==> src/rtl/alu_share_arbiter.sv <==
// Two-requester round-robin front end for one shared combinational ALU: IDLE -> EXEC -> RESP.
// Optional ALU_ARB_PERF_EN adds per-requester accepted-request counters (grant0_cnt, grant1_cnt).
module alu_share_arbiter #(
  parameter int WIDTH = 32,
  parameter int OPW   = 3
) (
  input  logic             clk,
  input  logic             rst,
  input  logic             req0_valid,
  input  logic [OPW-1:0]   req0_op,
  input  logic [WIDTH-1:0] req0_a,
  input  logic [WIDTH-1:0] req0_b,
  output logic             req0_ready,
  output logic             rsp0_valid,
  input  logic             rsp0_ready,
  input  logic             req1_valid,
  input  logic [OPW-1:0]   req1_op,
  input  logic [WIDTH-1:0] req1_a,
  input  logic [WIDTH-1:0] req1_b,
  output logic             req1_ready,
  output logic             rsp1_valid,
  input  logic             rsp1_ready,
  output logic [WIDTH-1:0] rsp_result,
  output logic             rsp_zero,
  output logic [OPW-1:0]   alu_op,
  output logic [WIDTH-1:0] alu_a,
  output logic [WIDTH-1:0] alu_b,
  input  logic [WIDTH-1:0] alu_result,
  input  logic             alu_zero,
  output logic             busy
`ifdef ALU_ARB_PERF_EN
  ,
  output logic [31:0]      grant0_cnt,
  output logic [31:0]      grant1_cnt
`endif
);

  typedef enum logic [1:0] {
    ST_IDLE = 2'd0,
    ST_EXEC = 2'd1,
    ST_RESP = 2'd2
  } state_e;

  state_e           state_q;
  logic             owner_q;
  logic             last_grant_q;
  logic [OPW-1:0]   op_q;
  logic [WIDTH-1:0] a_q;
  logic [WIDTH-1:0] b_q;
  logic [WIDTH-1:0] result_q;
  logic             zero_q;
  logic             rsp0_valid_q;
  logic             rsp1_valid_q;
  logic             busy_q;

  logic             gnt0;
  logic             gnt1;
  logic             accept;
  logic             rsp_hs;

  // On contention the requester that did not win last time gets the grant.
  always_comb begin
    gnt0 = 1'b0;
    gnt1 = 1'b0;
    if (req0_valid && req1_valid) begin
      gnt0 = last_grant_q;
      gnt1 = ~last_grant_q;
    end else begin
      gnt0 = req0_valid;
      gnt1 = req1_valid;
    end
  end

  assign req0_ready = (state_q == ST_IDLE) & gnt0;
  assign req1_ready = (state_q == ST_IDLE) & gnt1;
  assign accept     = req0_ready | req1_ready;
  assign rsp_hs     = (state_q == ST_RESP) & (owner_q ? rsp1_ready : rsp0_ready);

  always_ff @(posedge clk or posedge rst) begin
    if (rst) begin
      state_q      <= ST_IDLE;
      owner_q      <= 1'b0;
      last_grant_q <= 1'b1;
      op_q         <= '0;
      a_q          <= '0;
      b_q          <= '0;
      result_q     <= '0;
      zero_q       <= 1'b0;
      rsp0_valid_q <= 1'b0;
      rsp1_valid_q <= 1'b0;
      busy_q       <= 1'b0;
    end else begin
      case (state_q)
        ST_IDLE: begin
          if (accept) begin
            owner_q <= gnt1;
            op_q    <= gnt1 ? req1_op : req0_op;
            a_q     <= gnt1 ? req1_a  : req0_a;
            b_q     <= gnt1 ? req1_b  : req0_b;
            busy_q  <= 1'b1;
            state_q <= ST_EXEC;
          end
        end
        ST_EXEC: begin
          result_q     <= alu_result;
          zero_q       <= alu_zero;
          rsp0_valid_q <= ~owner_q;
          rsp1_valid_q <= owner_q;
          state_q      <= ST_RESP;
        end
        ST_RESP: begin
          if (rsp_hs) begin
            last_grant_q <= owner_q;
            rsp0_valid_q <= 1'b0;
            rsp1_valid_q <= 1'b0;
            busy_q       <= 1'b0;
            state_q      <= ST_IDLE;
          end
        end
        default: begin
          rsp0_valid_q <= 1'b0;
          rsp1_valid_q <= 1'b0;
          busy_q       <= 1'b0;
          state_q      <= ST_IDLE;
        end
      endcase
    end
  end

  assign rsp0_valid = rsp0_valid_q;
  assign rsp1_valid = rsp1_valid_q;
  assign busy       = busy_q;
  assign rsp_result = result_q;
  assign rsp_zero   = zero_q;
  assign alu_op     = op_q;
  assign alu_a      = a_q;
  assign alu_b      = b_q;

`ifdef ALU_ARB_PERF_EN
  logic [31:0] grant0_cnt_q;
  logic [31:0] grant1_cnt_q;

  // Free-running wrap at 2^32 is intended.
  always_ff @(posedge clk or posedge rst) begin
    if (rst) begin
      grant0_cnt_q <= '0;
      grant1_cnt_q <= '0;
    end else begin
      if (req0_ready) grant0_cnt_q <= grant0_cnt_q + 32'd1;
      if (req1_ready) grant1_cnt_q <= grant1_cnt_q + 32'd1;
    end
  end

  assign grant0_cnt = grant0_cnt_q;
  assign grant1_cnt = grant1_cnt_q;
`endif

endmodule
==> config.mk <==
export PLATFORM = asap7
export DESIGN_NAME = alu_share_arbiter
export DESIGN_NICKNAME = d
export VERILOG_FILES = /design/src/rtl/alu_share_arbiter.sv
export SDC_FILE = /design/constraint.sdc
export NUM_CORES = 1
export LEC_CHECK = 0
export BUFFER_PORTS_ARGS = -buffer_cell BUFx4_ASAP7_75t_R
export CORE_MARGIN = 1
export CORE_UTILIZATION = 30
export CORNER = TC
export CTS_BUF_LIST = BUFx2_ASAP7_75t_R
export DETAILED_ROUTE_END_ITERATION = 10
export PLACE_DENSITY = 0.6
export SYNTH_ARGS = -nofsm -noshare
export SYNTH_HDL_FRONTEND = slang
export SYNTH_SLANG_ARGS = --single-unit
==> constraint.sdc <==
# times in ps, capacitances in fF
create_clock -name clk -period 460 [get_ports clk]
set_input_delay 46 -clock clk [delete_from_list [all_inputs] [get_ports clk]]
set_output_delay 46 -clock clk [all_outputs]
set_load 0.5 [all_outputs]
Yosys cells after proc, flatten, opt, wreduce, memory -nomap -nowiden:

Cells that the tools add are included.

* equality and inequality tests: 4
* mux-type cells: 14
* bitwise operators: 8
* reductions and logical operators: 7

Operator list (count)
* $mux 32: 2
* $pmux 1 s3: 3
* $reduce_and 2->1: 4
* $pmux 2 s3: 1
* $mux 1: 5
* $mux 2: 2
* $ne 2x2->1 const B: 2
* $not 1->1: 4
* $and 1x1->1: 3
* $mux 3: 1
* $reduce_and 3->1: 1
* $eq 2x1->1 const B: 1
* $eq 2x2->1 const B: 1
* $logic_not 2->1: 1
* $logic_and 1x1->1: 1
* $or 1x1->1: 1

* flip-flop bits (word level): 107
* output and inout port bits: 105
* logic and storage cells: 44

Depth between registers and ports, before layout:

Gate-level depths: netlist of run 1.

* word-level depth: 6
* gate-level depth with buffers: 6

Least setup slack after synthesis of run 1:

No wires, ideal clock.

* kind: flip-flop to flip-flop
* start: reg state_q[0]
* end: reg a_q[5], in the netlist alu_a[5]
* setup time: 18.8 ps
* arrival: 213.4 ps
* data required time: 441.2 ps
* setup slack: 227.8 ps
* stages on the path, launching flop included: 7
* path buffers: 2
* cells stage by stage: DFFASRHQNx1 -> AND2x2 -> OAI21x1 -> BUFx3 -> BUFx3 -> AO21x1 -> OA22x2

* cells in the longest elaborated chain, start to end: 4
* elaborated cells on any way between the ends: 5

Ends and longest elaborated chain
* start: declaration: RTL line 44 `state_e state_q;`
* start signal: assignment: RTL line 81 `state_q <= ST_IDLE;`
* start signal: assignment: RTL line 101 `state_q <= ST_EXEC;`
* start signal: assignment: RTL line 109 `state_q <= ST_RESP;`
* $logic_not 2->1 (*): RTL line 74, 75, 93
* $and 1x1->1 (on tied branches): RTL line 74, 75
* $or 1x1->1: RTL line 76 `assign accept = req0_ready | req1_ready;`
* $reduce_and 2->1 (no source line) (*)
* end signal: assignment: RTL line 98 `a_q <= gnt1 ? req1_a : req0_a;`
* end: declaration: RTL line 48 `logic [WIDTH-1:0] a_q;`

Mark *: on every way between the ends. The rest lies on a longest branch, timed or not.
A chain may end at the register's enable or synchronous reset.

Worst setup path in the final report of run 1:

* start: reg last_grant_q
* end: out req1_ready

* cells in the longest elaborated chain, start to end: 3

Ends and longest elaborated chain
* start: declaration: RTL line 46 `logic last_grant_q;`
* start signal: assignment: RTL line 113 `last_grant_q <= owner_q;`
* $not 1->1: RTL line 67 `gnt1 = ~last_grant_q;`
* $mux 1: RTL line 65 `if (req0_valid && req1_valid) begin`
* $and 1x1->1: RTL line 75 `assign req1_ready = (state_q == ST_IDLE) & gnt1;`
* end: declaration: RTL line 20 `output logic req1_ready,`

No other way between the ends.

==> results of run 1 <==
[per-stage QoR]
step | worst slack [ps] | instance area, µm²
after floorplan | 6.187 | 82.92
after global placement | 166.4 | 112.7
after detailed placement | 167.3 | 112.7
after CTS | 99.29 | 116.7
after global routing | 91.10 | 119.4
final | 112.5 | 119.4
[power breakdown]
group,leakage (µW),internal (µW),switching (µW)
Sequential,0.0199,491,42.5
Combinational,0.0669,542,356
Clock,0.00134,28.3,99.6
[critical path, stage by stage (launching register included)]
cell and delay, ps:
DFFASRHQNx1_ASAP7_75t_R 75, INVx1_ASAP7_75t_R 23, AOI21x1_ASAP7_75t_R 17, BUFx3_ASAP7_75t_R 37, AND2x2_ASAP7_75t_R 42, BUFx4_ASAP7_75t_R 27
[layout make-up]
class	count	area, µm²
clock buffers	9	0.6561
well taps	118	3.441
clock inverters	7	0.8311
fillers	1363	137.0
tie cells	107	4.680
multi-input cells	287	29.80
flip-flops and latches	107	40.56
repair buffers	357	34.47
inverters	112	4.943
[final timing paths]
kind | slack [ps] | depth (start not counted) | end
min | 6 | 3 | rsp_result[31]$_DFFE_PP0P_
min reg2reg | 55 | 1 | last_grant_q$_DFFE_PP1P_
max reg2reg | 130 | 5 | alu_a[9]$_DFFE_PP0P_
max in group asynchronous | 317 | 4 | alu_a[25]$_DFFE_PP0P_
min in group asynchronous | 15 | 3 | rsp_result[21]$_DFFE_PP0P_
max | 112 | 5 | req1_ready
[cell families after synthesis]
| logic type | count (synthesis) | share of synthesized area, % |
|---|---|---|
| DFF | 107 | 51.82 |
| buffers and inverters | 151 | 10.08 |
| other | 1 | 0.05588 |
| AOI/OAI and AO/OA | 213 | 29.78 |
| and+or+nand+nor | 74 | 8.270 |
[state kept, by name (all words and copies together), names as in the netlist]
register and flops:
rsp_zero 1, rsp0_valid 1, rsp_result 32, alu_a 32, alu_b 32, last_grant_q 1, state_q 2, busy 1
rsp1_valid 1, alu_op 3, owner_q 1
[cell usage in the layout (no fill, tap or decap)]
cell and instances:
BUFx4_ASAP7_75t_R 277, INVx1_ASAP7_75t_R 110, DFFASRHQNx1_ASAP7_75t_R 107, TIEHIx1_ASAP7_75t_R 107, AO21x1_ASAP7_75t_R 104, BUFx2_ASAP7_75t_R 80
AND2x2_ASAP7_75t_R 71, OA22x2_ASAP7_75t_R 67, OA21x2_ASAP7_75t_R 33, BUFx3_ASAP7_75t_R 6, INVx2_ASAP7_75t_R 3, AOI21x1_ASAP7_75t_R 3
OAI21x1_ASAP7_75t_R 2, OAI22x1_ASAP7_75t_R 2, INVx3_ASAP7_75t_R 2, INVx6_ASAP7_75t_R 2, BUFx6f_ASAP7_75t_R 2, AO21x2_ASAP7_75t_R 1
NAND2x1_ASAP7_75t_R 1, OR3x1_ASAP7_75t_R 1, AND3x1_ASAP7_75t_R 1, OA211x2_ASAP7_75t_R 1, CKINVDCx5p33_ASAP7_75t_R 1, INVx4_ASAP7_75t_R 1
BUFx10_ASAP7_75t_R 1
[routing by layer]
layer / share of wire, % / wire, µm / GRT usage, %
M2: 37 / 831 / 18.08
M3: 42 / 949 / 14.16
M4: 13 / 289 / 3.828
M5: 8.2 / 185 / 4.417
M6: 0 / 0 / 0
M7: 0 / 0 / 0
==> results.md, run 1 <==
* Count of pins over their slew limit at 0
* Path type of the worst setup path: flip-flop to primary output
* Fraction of the yosys area taken by sequential cells at 51.82%
* Static Leakage at 0.08820 µW
* I/O pins at 278
* H-tree lvl count at 3
* Post-DP HPWL at around 1.6 mm
* Cell count after placement at ~1.0k
* Overall die area at 329.5 µm²
* Buffers from clock root to sink, at most at 2
* Std cell rows at 59
* Synth cell types at 18
* Number of clock buffers inserted by TritonCTS at 9
* Origin of the worst setup path: last_grant_q$_DFFE_PP1P_
* Count of non-filler cells in the finished layout at 1104
* Routability Congestion at 0.5388
* Transition time of the tightest slew-check pin at 249.1 ps
* Number of clock sinks seen by CTS at 107
* Most area-hungry cell type in the Yosys netlist: DFFASRHQNx1_ASAP7_75t_R
* Critical Path Sink Type: primary output
* Setup crit start kind: flip-flop
* Fraction of the cycle the final worst path needs at between 70% and 80%
* CTS-repair resized insts at 0
* Global-route total usage across every layer at a little over 8%
* Count of input and output buffers at around 280
* Number of nets with antenna violations after routing at 0
* Worst-case hold slack at roughly 6 ps
* Clock root cell: BUFx2_ASAP7_75t_R
* Final critical-path required period at 347.5 ps
* Beginning of the worst hold path: alu_result[31]
* Area share of the largest cell type after synthesis at 51.82%
* Result of the run: completed
* Arrival time at the worst endpoint at 302 ps
* Starting density of the core at 30.54%
* Floorplan die height at around 18 µm
* Clk Latency, worst-skew pair at around 76 ps
* Post-synthesis cell area at 78.28 µm²
* Total count of hold-check failures in the final report at 0
* Average cell area after synthesis at 0.1434 µm²
* Class of the worst hold path: input port to flip-flop
* Syn. warnings at 1
* Max-Cap Viols at 0
* # Post-CTS Setup Buffers at 0
* Count of nets after finishing at 1154
* Area overhead of the layout relative to synthesis at 52.51%
* Hold bufs inserted after CTS at 34
* Average wire length per cell after detail routing at 2.043 µm
* PwrDens at 13060 nW/µm²
* Most common cell in the synthesized netlist: INVx1_ASAP7_75t_R
* Global-route wire length before repair at between 3 and 4 mm
* CP required at 414 ps
* Fraction of layout cells with a size suffix above 1 at between 50% and 60%
* Synthesized netlist cell count at 546
* Top cell types by occurrence after synthesis: INVx1_ASAP7_75t_R (111), DFFASRHQNx1_ASAP7_75t_R (107), AO21x1_ASAP7_75t_R (105)
* Total setup violations reported at the end of the flow at 0
* Worst slew margin at 22.17%
* Worst setup skew after layout at between 9 and 10 ps
* Number of iterations in the first detailed-routing pass at 3
* Maximum fanout encountered on the critical timing path at 35
* Summed negative setup slack over all endpoints at 0 ps
* GR Overflow Total at 0
* Core Area at between 200 and 300 µm²
* RSZ-0062 raised after global routing: false
* Horizontal extent of the die at roughly 18 µm
* Vias in the first global route at ~6.3k
* Post-route core utilization at a little under half
* Pin count of the biggest net entering global routing at roughly 70
* Worst flop-to-flop path startpoint: state_q[0]$_DFFE_PP0P_
* Asr flop ratio synth at between 90% and 100%
* Final WL at roughly 2.3 mm
* Clock slew at the register clock pins of the worst setup and hold paths at 55 ps
* Ratio of routed vias to standard cells at 6.034
* DRC errors left at 0
* DRC marker count from the first detailed-route iteration at 143
* Sum of internal, switching and leakage power at 1559 µW
* Flip-flop and latch count after synthesis at 107
* VDD IR max at 3.338 mV
* Main synth FF type: DFFASRHQNx1_ASAP7_75t_R
* Cell types with the largest area share after synthesis: DFFASRHQNx1_ASAP7_75t_R (52%), OA22x2_ASAP7_75t_R (12%), AO21x1_ASAP7_75t_R (12%)
* Total vias in the final route at 6662
* Fmax at 2.878 GHz
* TritonCTS clock tree: done
* Number of diodes added for antenna fixing at 0
(Power assumes the default switching activity.)
==> run 2: changes to the inputs <==
Settings changed: ABC_AREA set to 1, PLACE_DENSITY 0.6 to 0.58.
Clock period 460 ps to 290 ps, I/O delays scaled along.
==> results.md, run 2 <==
* Result of the run: completed
* Worst-case hold slack at roughly 5.2 ps
* Post-detailed-placement cell area at roughly 130 µm²
* Synthesized netlist cell count at between 700 and 800
* Ratio of routed vias to standard cells at 5.283
* Clk Latency, worst-skew pair at about 76 ps
* Count of input and output buffers at between 200 and 300
* Max-Cap Viols at 0
* Final Instance Area at roughly 150 µm²
* Count of pins over their slew limit at 0
* FF-to-FF path depth at 8
* Fraction of the yosys area taken by sequential cells at ~44%
* Asr flop ratio synth at 100.0%
* H-tree lvl count at 3
* Number of nets with antenna violations after routing at 0
* Vias in the first global route at 7995
* Area overhead of the layout relative to synthesis at 64.91%
* Leading cell type in the layout, fill and taps excluded: BUFx2_ASAP7_75t_R
* Critical Path Sink Type: flip-flop
* DRC marker count from the first detailed-route iteration at 111
* Clock slew at the register clock pins of the worst setup and hold paths at about 55 ps
* Flip-flop and latch count after synthesis at 107
* Routability Congestion at between 0.5 and 0.6
* CP required at about 350 ps
* Fraction of layout cells with a size suffix above 1 at 47.77%
* Worst Hold Path Cells at 6
* Overall die area at 380.1 µm²
* Beginning of the worst hold path: req1_a[8]
* Combinational cell fraction of total power at between 60% and 70%
* Std cell rows at between 60 and 70
* Starting density of the core at 30.48%
* Top cell types by occurrence after synthesis: INVx1_ASAP7_75t_R (179), NAND2x1_ASAP7_75t_R (140), DFFASRHQNx1_ASAP7_75t_R (107)
* Highest-count cells in the layout ignoring fill and taps: BUFx2_ASAP7_75t_R (311), BUFx4_ASAP7_75t_R (277), INVx1_ASAP7_75t_R (178)
* Class of the worst hold path: input port to flip-flop
* Post-route core utilization at 50.26%
* RSZ-0062 raised after global routing: true
* Total count of hold-check failures in the final report at 0
* Fill cells at between 1.5k and 2k
* Static Leakage at 0.1156 µW
* Internal portion of total power at 1610 µW
* TritonCTS clock tree: done
* Average cell area after synthesis at roughly 0.12 µm²
* Most area-hungry cell type in the Yosys netlist: DFFASRHQNx1_ASAP7_75t_R
* Clock root cell: BUFx2_ASAP7_75t_R
* Setup crit start kind: flip-flop
* Register-to-register setup slack at 6 ps
* Synth cell types at 17
* Number of diodes added for antenna fixing at 0
* PwrDens at 17260 nW/µm²
* Most common cell in the synthesized netlist: INVx1_ASAP7_75t_R
* Switching Share at 38.41%
* Area share of the largest cell type after synthesis at 44.16%
* Total vias in the final route at 8263
* Fraction of the cycle the final worst path needs at a little over nine tenths
* Global-route total usage across every layer at under 10%
* Number of iterations in the first detailed-routing pass at 5
* Arrival time at the worst endpoint at 343 ps
* Post-synthesis cell area at just over 90 µm²
* Pin count of the biggest net entering global routing at 69
* Maximum fanout encountered on the critical timing path at 21
* End of the worst register-to-register path: alu_b[7]$_DFFE_PP0P_
* Sw power at around 1000 µW
* Core Area at between 300 and 400 µm²
* Count of nets after finishing at 1604
* Worst slew margin at 57.84%
* VDD IR max at between 5 and 6 mV
* Min-Delay Endpoint: alu_a[8]$_DFFE_PP0P_
* Number of clock sinks seen by CTS at 107
* Transition time of the tightest slew-check pin at 134.9 ps
* Fmax at around 3.5 GHz
* Buffers from clock root to sink, at most at 2
* Main synth FF type: DFFASRHQNx1_ASAP7_75t_R
* Final critical-path required period at 283.6 ps
* Number of clock buffers inserted by TritonCTS at 9
* Total setup violations reported at the end of the flow at 0
* Horizontal extent of the die at just under 20 µm
* Post-DP HPWL at 1.760 mm
* Worst flop-to-flop path startpoint: last_grant_q$_DFFE_PP1P_
* Power share of the sequential group at 30.7%
* Syn. warnings at 1
* Floorplan die height at 19.50 µm
* GR Overflow Total at 0
* Global-route wire length before repair at 3.877 mm
* Cell types with the largest area share after synthesis: DFFASRHQNx1_ASAP7_75t_R (44%), NAND2x1_ASAP7_75t_R (13%), NOR2x1_ASAP7_75t_R (9.8%)
* Clock network fraction of total power at 8.5%
* Final WL at between 2 and 2.5 mm
* DRC errors left at 0
* Path type of the worst setup path: flip-flop to flip-flop
* Worst setup skew after layout at just under 9 ps
* Sum of internal, switching and leakage power at 2615 µW
* Average wire length per cell after detail routing at 1.567 µm
* I/O pins at 278
## run 2: power groups by stage
stage,combinational [µW],clock [µW],sequential [µW]
finish,1590,224,803
global placement,1390,0,820
global route,1690,242,813
floorplan,918,0,815
CTS,1590,230,804
detailed placement,1400,0,821
## run 2: per-layer routing
metal  vias to the layer above  track usage (%)  routed length (µm)
M1                        3407                -                   -
M2                        4230            17.19                 936
M3                         472            15.04                1089
M4                         152            3.605                 260
M5                           2            2.858                 163
M6                           0                0                   0
M7                           -                0                   0
## run 2: per-stage QoR
step | setup WS [ps] | instances | TNS, ps
after floorplan | 36.42 | 857 | 0
after global placement | 30.18 | 1245 | 0
after detailed placement | 26.15 | 1245 | 0
after CTS | 4.687 | 1515 | 0
after global routing | -3.458 | 1564 | -19.22
final | 6.408 | 1564 | 0
## run 2: worst max-delay path by stage
stage	startpoint	endpoint
3_5_place_dp	last_grant_q$_DFFE_PP1P_	alu_a[0]$_DFFE_PP0P_
3_3_place_gp	last_grant_q$_DFFE_PP1P_	alu_b[22]$_DFFE_PP0P_
2_1_floorplan	last_grant_q$_DFFE_PP1P_	alu_a[10]$_DFFE_PP0P_
5_1_grt	last_grant_q$_DFFE_PP1P_	alu_op[0]$_DFFE_PP0P_
6_report	last_grant_q$_DFFE_PP1P_	alu_b[7]$_DFFE_PP0P_
4_1_cts	last_grant_q$_DFFE_PP1P_	alu_b[6]$_DFFE_PP0P_
## run 2: what timing repair did
| action | 4_1_cts | 5_1_grt |
|---|---|---|
| endpoints found under the setup margin | 1 | 13 |
| resized for setup | 0 | 2 |
| setup buffers | 1 | 0 |
| hold buffers | 253 | 49 |
| hold endpoints to repair | 136 | 50 |
## run 2: cell type report
type / count / area (µm²) / area share (%)
multi-input combinational: 426 / 39.67 / 26.19
timing repair buffer: 600 / 53.06 / 35.03
tie: 107 / 4.680 / 3.090
clock buffer: 9 / 0.6561 / 0.4331
sequential: 107 / 40.56 / 26.78
clock inverter: 7 / 1.196 / 0.7893
tap: 128 / 3.732 / 2.464
inverter: 180 / 7.917 / 5.227
## run 2: critical path, cell delays in order, from the launching register on
cell	delay, ps
DFFASRHQNx1_ASAP7_75t_R	71
BUFx3_ASAP7_75t_R	26
OAI21x1_ASAP7_75t_R	24
BUFx6f_ASAP7_75t_R	27
BUFx3_ASAP7_75t_R	41
AND2x2_ASAP7_75t_R	33
OAI21x1_ASAP7_75t_R	9
BUFx2_ASAP7_75t_R	23
NAND2x1_ASAP7_75t_R	10
## run 2: cell families after synthesis
kind of cell / count (synthesis) / share of synthesized area, %
flip-flops: 107 / 44.16
AND/OR/NAND/NOR: 312 / 29.79
buffers and inverters: 217 / 12.60
other: 1 / 0.04762
AO/OA/AOI/OAI: 114 / 13.40
==> run 3: changes to the inputs <==
Settings changed: BUFFER_PORTS_ARGS -buffer_cell BUFx4_ASAP7_75t_R to -buffer_cell BUFx2_ASAP7_75t_R, GPL_TIMING_DRIVEN set to 0, REMOVE_ABC_BUFFERS set to 1.
==> results.md, run 3 (synthesized netlist as in run 2, its figures left out) <==
* Result of the run: completed
* Static Leakage at 0.1150 µW
* Clock root cell: BUFx2_ASAP7_75t_R
* Final WL at about 2.6 mm
* Fraction of layout cells with a size suffix above 1 at between 50% and 60%
* Std cell rows at 64
* Arrival time at the worst endpoint at 343 ps
* Post-detailed-placement cell area at 122.7 µm²
* Routability Congestion at ~0.54
* Horizontal extent of the die at roughly 19 µm
* M3 Wirelength at between 1 and 1.5 mm
* VDD IR max at 4.435 mV
* I/O pins at 278
* Clock slew at the register clock pins of the worst setup and hold paths at ~56 ps
* Vias in the first global route at 8047
* Area overhead of the layout relative to synthesis at 69.11%
* Number of clock sinks seen by CTS at approximately 110
* M4 wire len at about 340 µm
* Post-route core utilization at 51.54%
* CP cell instances: INVx1, NOR2x2, BUFx10, BUFx6f, BUFx10, NOR2x1, AO21x1, BUFx2
* Worst flop-to-flop path startpoint: state_q[1]$_DFFE_PP0P_
* Core Area at roughly 300 µm²
* Pin count of the biggest net entering global routing at between 40 and 50
* CP required at 350 ps
* Top cell by count, worst path: BUFx10_ASAP7_75t_R
* Overall die area at 380.1 µm²
* Path type of the worst setup path: flip-flop to flip-flop
* Floorplan die height at approximately 19 µm
* Maximum fanout encountered on the critical timing path at 16
* Number of diodes added for antenna fixing at 0
* Average wire length per cell after detail routing at between 1.5 and 2 µm
* TritonCTS clock tree: done
* Leading cell type in the layout, fill and taps excluded: BUFx2_ASAP7_75t_R
* Fmax at 3.540 GHz
* Starting density of the core at 30.48%
* Max-Cap Viols at 0
* Critical Path Sink Type: flip-flop
* Count of nets after finishing at 1718
* Setup crit start kind: flip-flop
* Worst slew margin at between 60% and 70%
* DRC errors left at 0
* Longest individual stage delay on the worst path at 79 ps
* Ratio of routed vias to standard cells at 5.393
* Class of the worst hold path: input port to flip-flop
* Cell at the slowest stage of the critical path: DFFASRHQNx1_ASAP7_75t_R
* Count of input and output buffers at 277
* Worst setup skew after layout at roughly 10 ps
* RSZ-0062 raised after global routing: true
* Buffers from clock root to sink, at most at 2
* Highest-count cells in the layout ignoring fill and taps: BUFx2_ASAP7_75t_R (662), INVx1_ASAP7_75t_R (177), NAND2x1_ASAP7_75t_R (140)
* Fraction of the cycle the final worst path needs at 97.40%
* Cell count after placement at between 1k and 1.5k
* Clk Latency, worst-skew pair at roughly 75 ps
* Post-DP HPWL at 1.753 mm
* Number of nets with antenna violations after routing at 0
* Global-route wire length before repair at between 3 and 4 mm
* PwrDens at about 17000 nW/µm²
* Final Instance Area at about 160 µm²
* Total setup violations reported at the end of the flow at 0
* Transition time of the tightest slew-check pin at 124.1 ps
* Origin of the worst setup path: state_q[1]$_DFFE_PP0P_
* Count of pins over their slew limit at 0
* Post-route M2 wirelength at about 970 µm
* Count of non-filler cells in the finished layout at between 1.5k and 2k
* Global-route total usage across every layer at 7.687%
* Number of clock buffers inserted by TritonCTS at 9
* DRC marker count from the first detailed-route iteration at 173
* Number of iterations in the first detailed-routing pass at 3
* Total count of hold-check failures in the final report at 0
* Final critical-path required period at 282.5 ps
* GR Overflow Total at 0
* Summed negative setup slack over all endpoints at 0 ps
* Total vias in the final route at a little over 9k
* H-tree lvl count at 3
* Beginning of the worst hold path: req1_a[20]
run 3: cell types whose count changed in the layout (fill, tap and decap cells not counted), moves of 6 or more:
cell / previous run / this run
BUFx4_ASAP7_75t_R: 277 / 1
BUFx3_ASAP7_75t_R: 10 / 31
BUFx2_ASAP7_75t_R: 311 / 662
BUFx10_ASAP7_75t_R: 1 / 7
BUFx12f_ASAP7_75t_R: 0 / 11
run 3: path summary, 6_finish.rpt:
kind,cells past startpoint,slack [ps],end
setup / recovery,8,8,rsp_result[29]$_DFFE_PP0P_
hold / removal,6,6,alu_a[20]$_DFFE_PP0P_
setup reg to reg,8,8,rsp_result[29]$_DFFE_PP0P_
hold reg to reg,1,53,busy$_DFFE_PP0P_
max in group asynchronous,6,196,alu_a[22]$_DFFE_PP0P_
min in group asynchronous,6,26,rsp_result[11]$_DFFE_PP0P_
run 3: layer usage:
metal / track usage, % / up-vias / share of wire (%)
M2: 17.31 / 4706 / 37
M4: 4.279 / 118 / 13
M1: - / 3635 / -
M7: 0 / - / 0
M3: 13.97 / 584 / 45
M6: 0 / 2 / 0
M5: 2.431 / 4 / 4.7
run 3: repair_timing:
item / in CTS / in global routing
setup buffers: 21 / 12
pin swaps: 4 / 4
endpoints found under the hold margin: 134 / 60
setup endpoints to repair: 73 / 49
hold buffers: 260 / 116
cloned: 0 / 5
gates resized for setup: 9 / 17
run 3: metrics by stage:
stage / setup slack (ps) / power [µW] / hold slack (ps)
4_1_cts: -2.725 / 2604 / -25.23
3_3_place_gp: -1527 / 2161 / 53.97
3_5_place_dp: -66.75 / 2168 / 54.34
6_report: 7.542 / 2660 / 6.017
2_1_floorplan: -1101 / 1806 / 36.91
5_1_grt: -3.349 / 2780 / 1.260
run 3: critical path: cells and delay by family, from the launching register on:
kind,cells,cell delay [ps]
buf+inv,5,130
flops,1,79
simple gates,2,33
compound gates,1,18
run 3: final cells by class:
type / count / area (µm²)
clock buffer: 10 / 0.7290
sequential: 107 / 40.56
tap: 128 / 3.732
timing repair buffer: 714 / 56.93
fill: 1498 / 146.1
multi-input combinational: 426 / 39.73
tie: 107 / 4.680
inverter: 180 / 7.961
clock inverter: 6 / 1.006
run 3: report_power, final:
group          switching (µW)  internal [µW]
registers                93.7            713
logic                     795            853
clock network             157           48.4
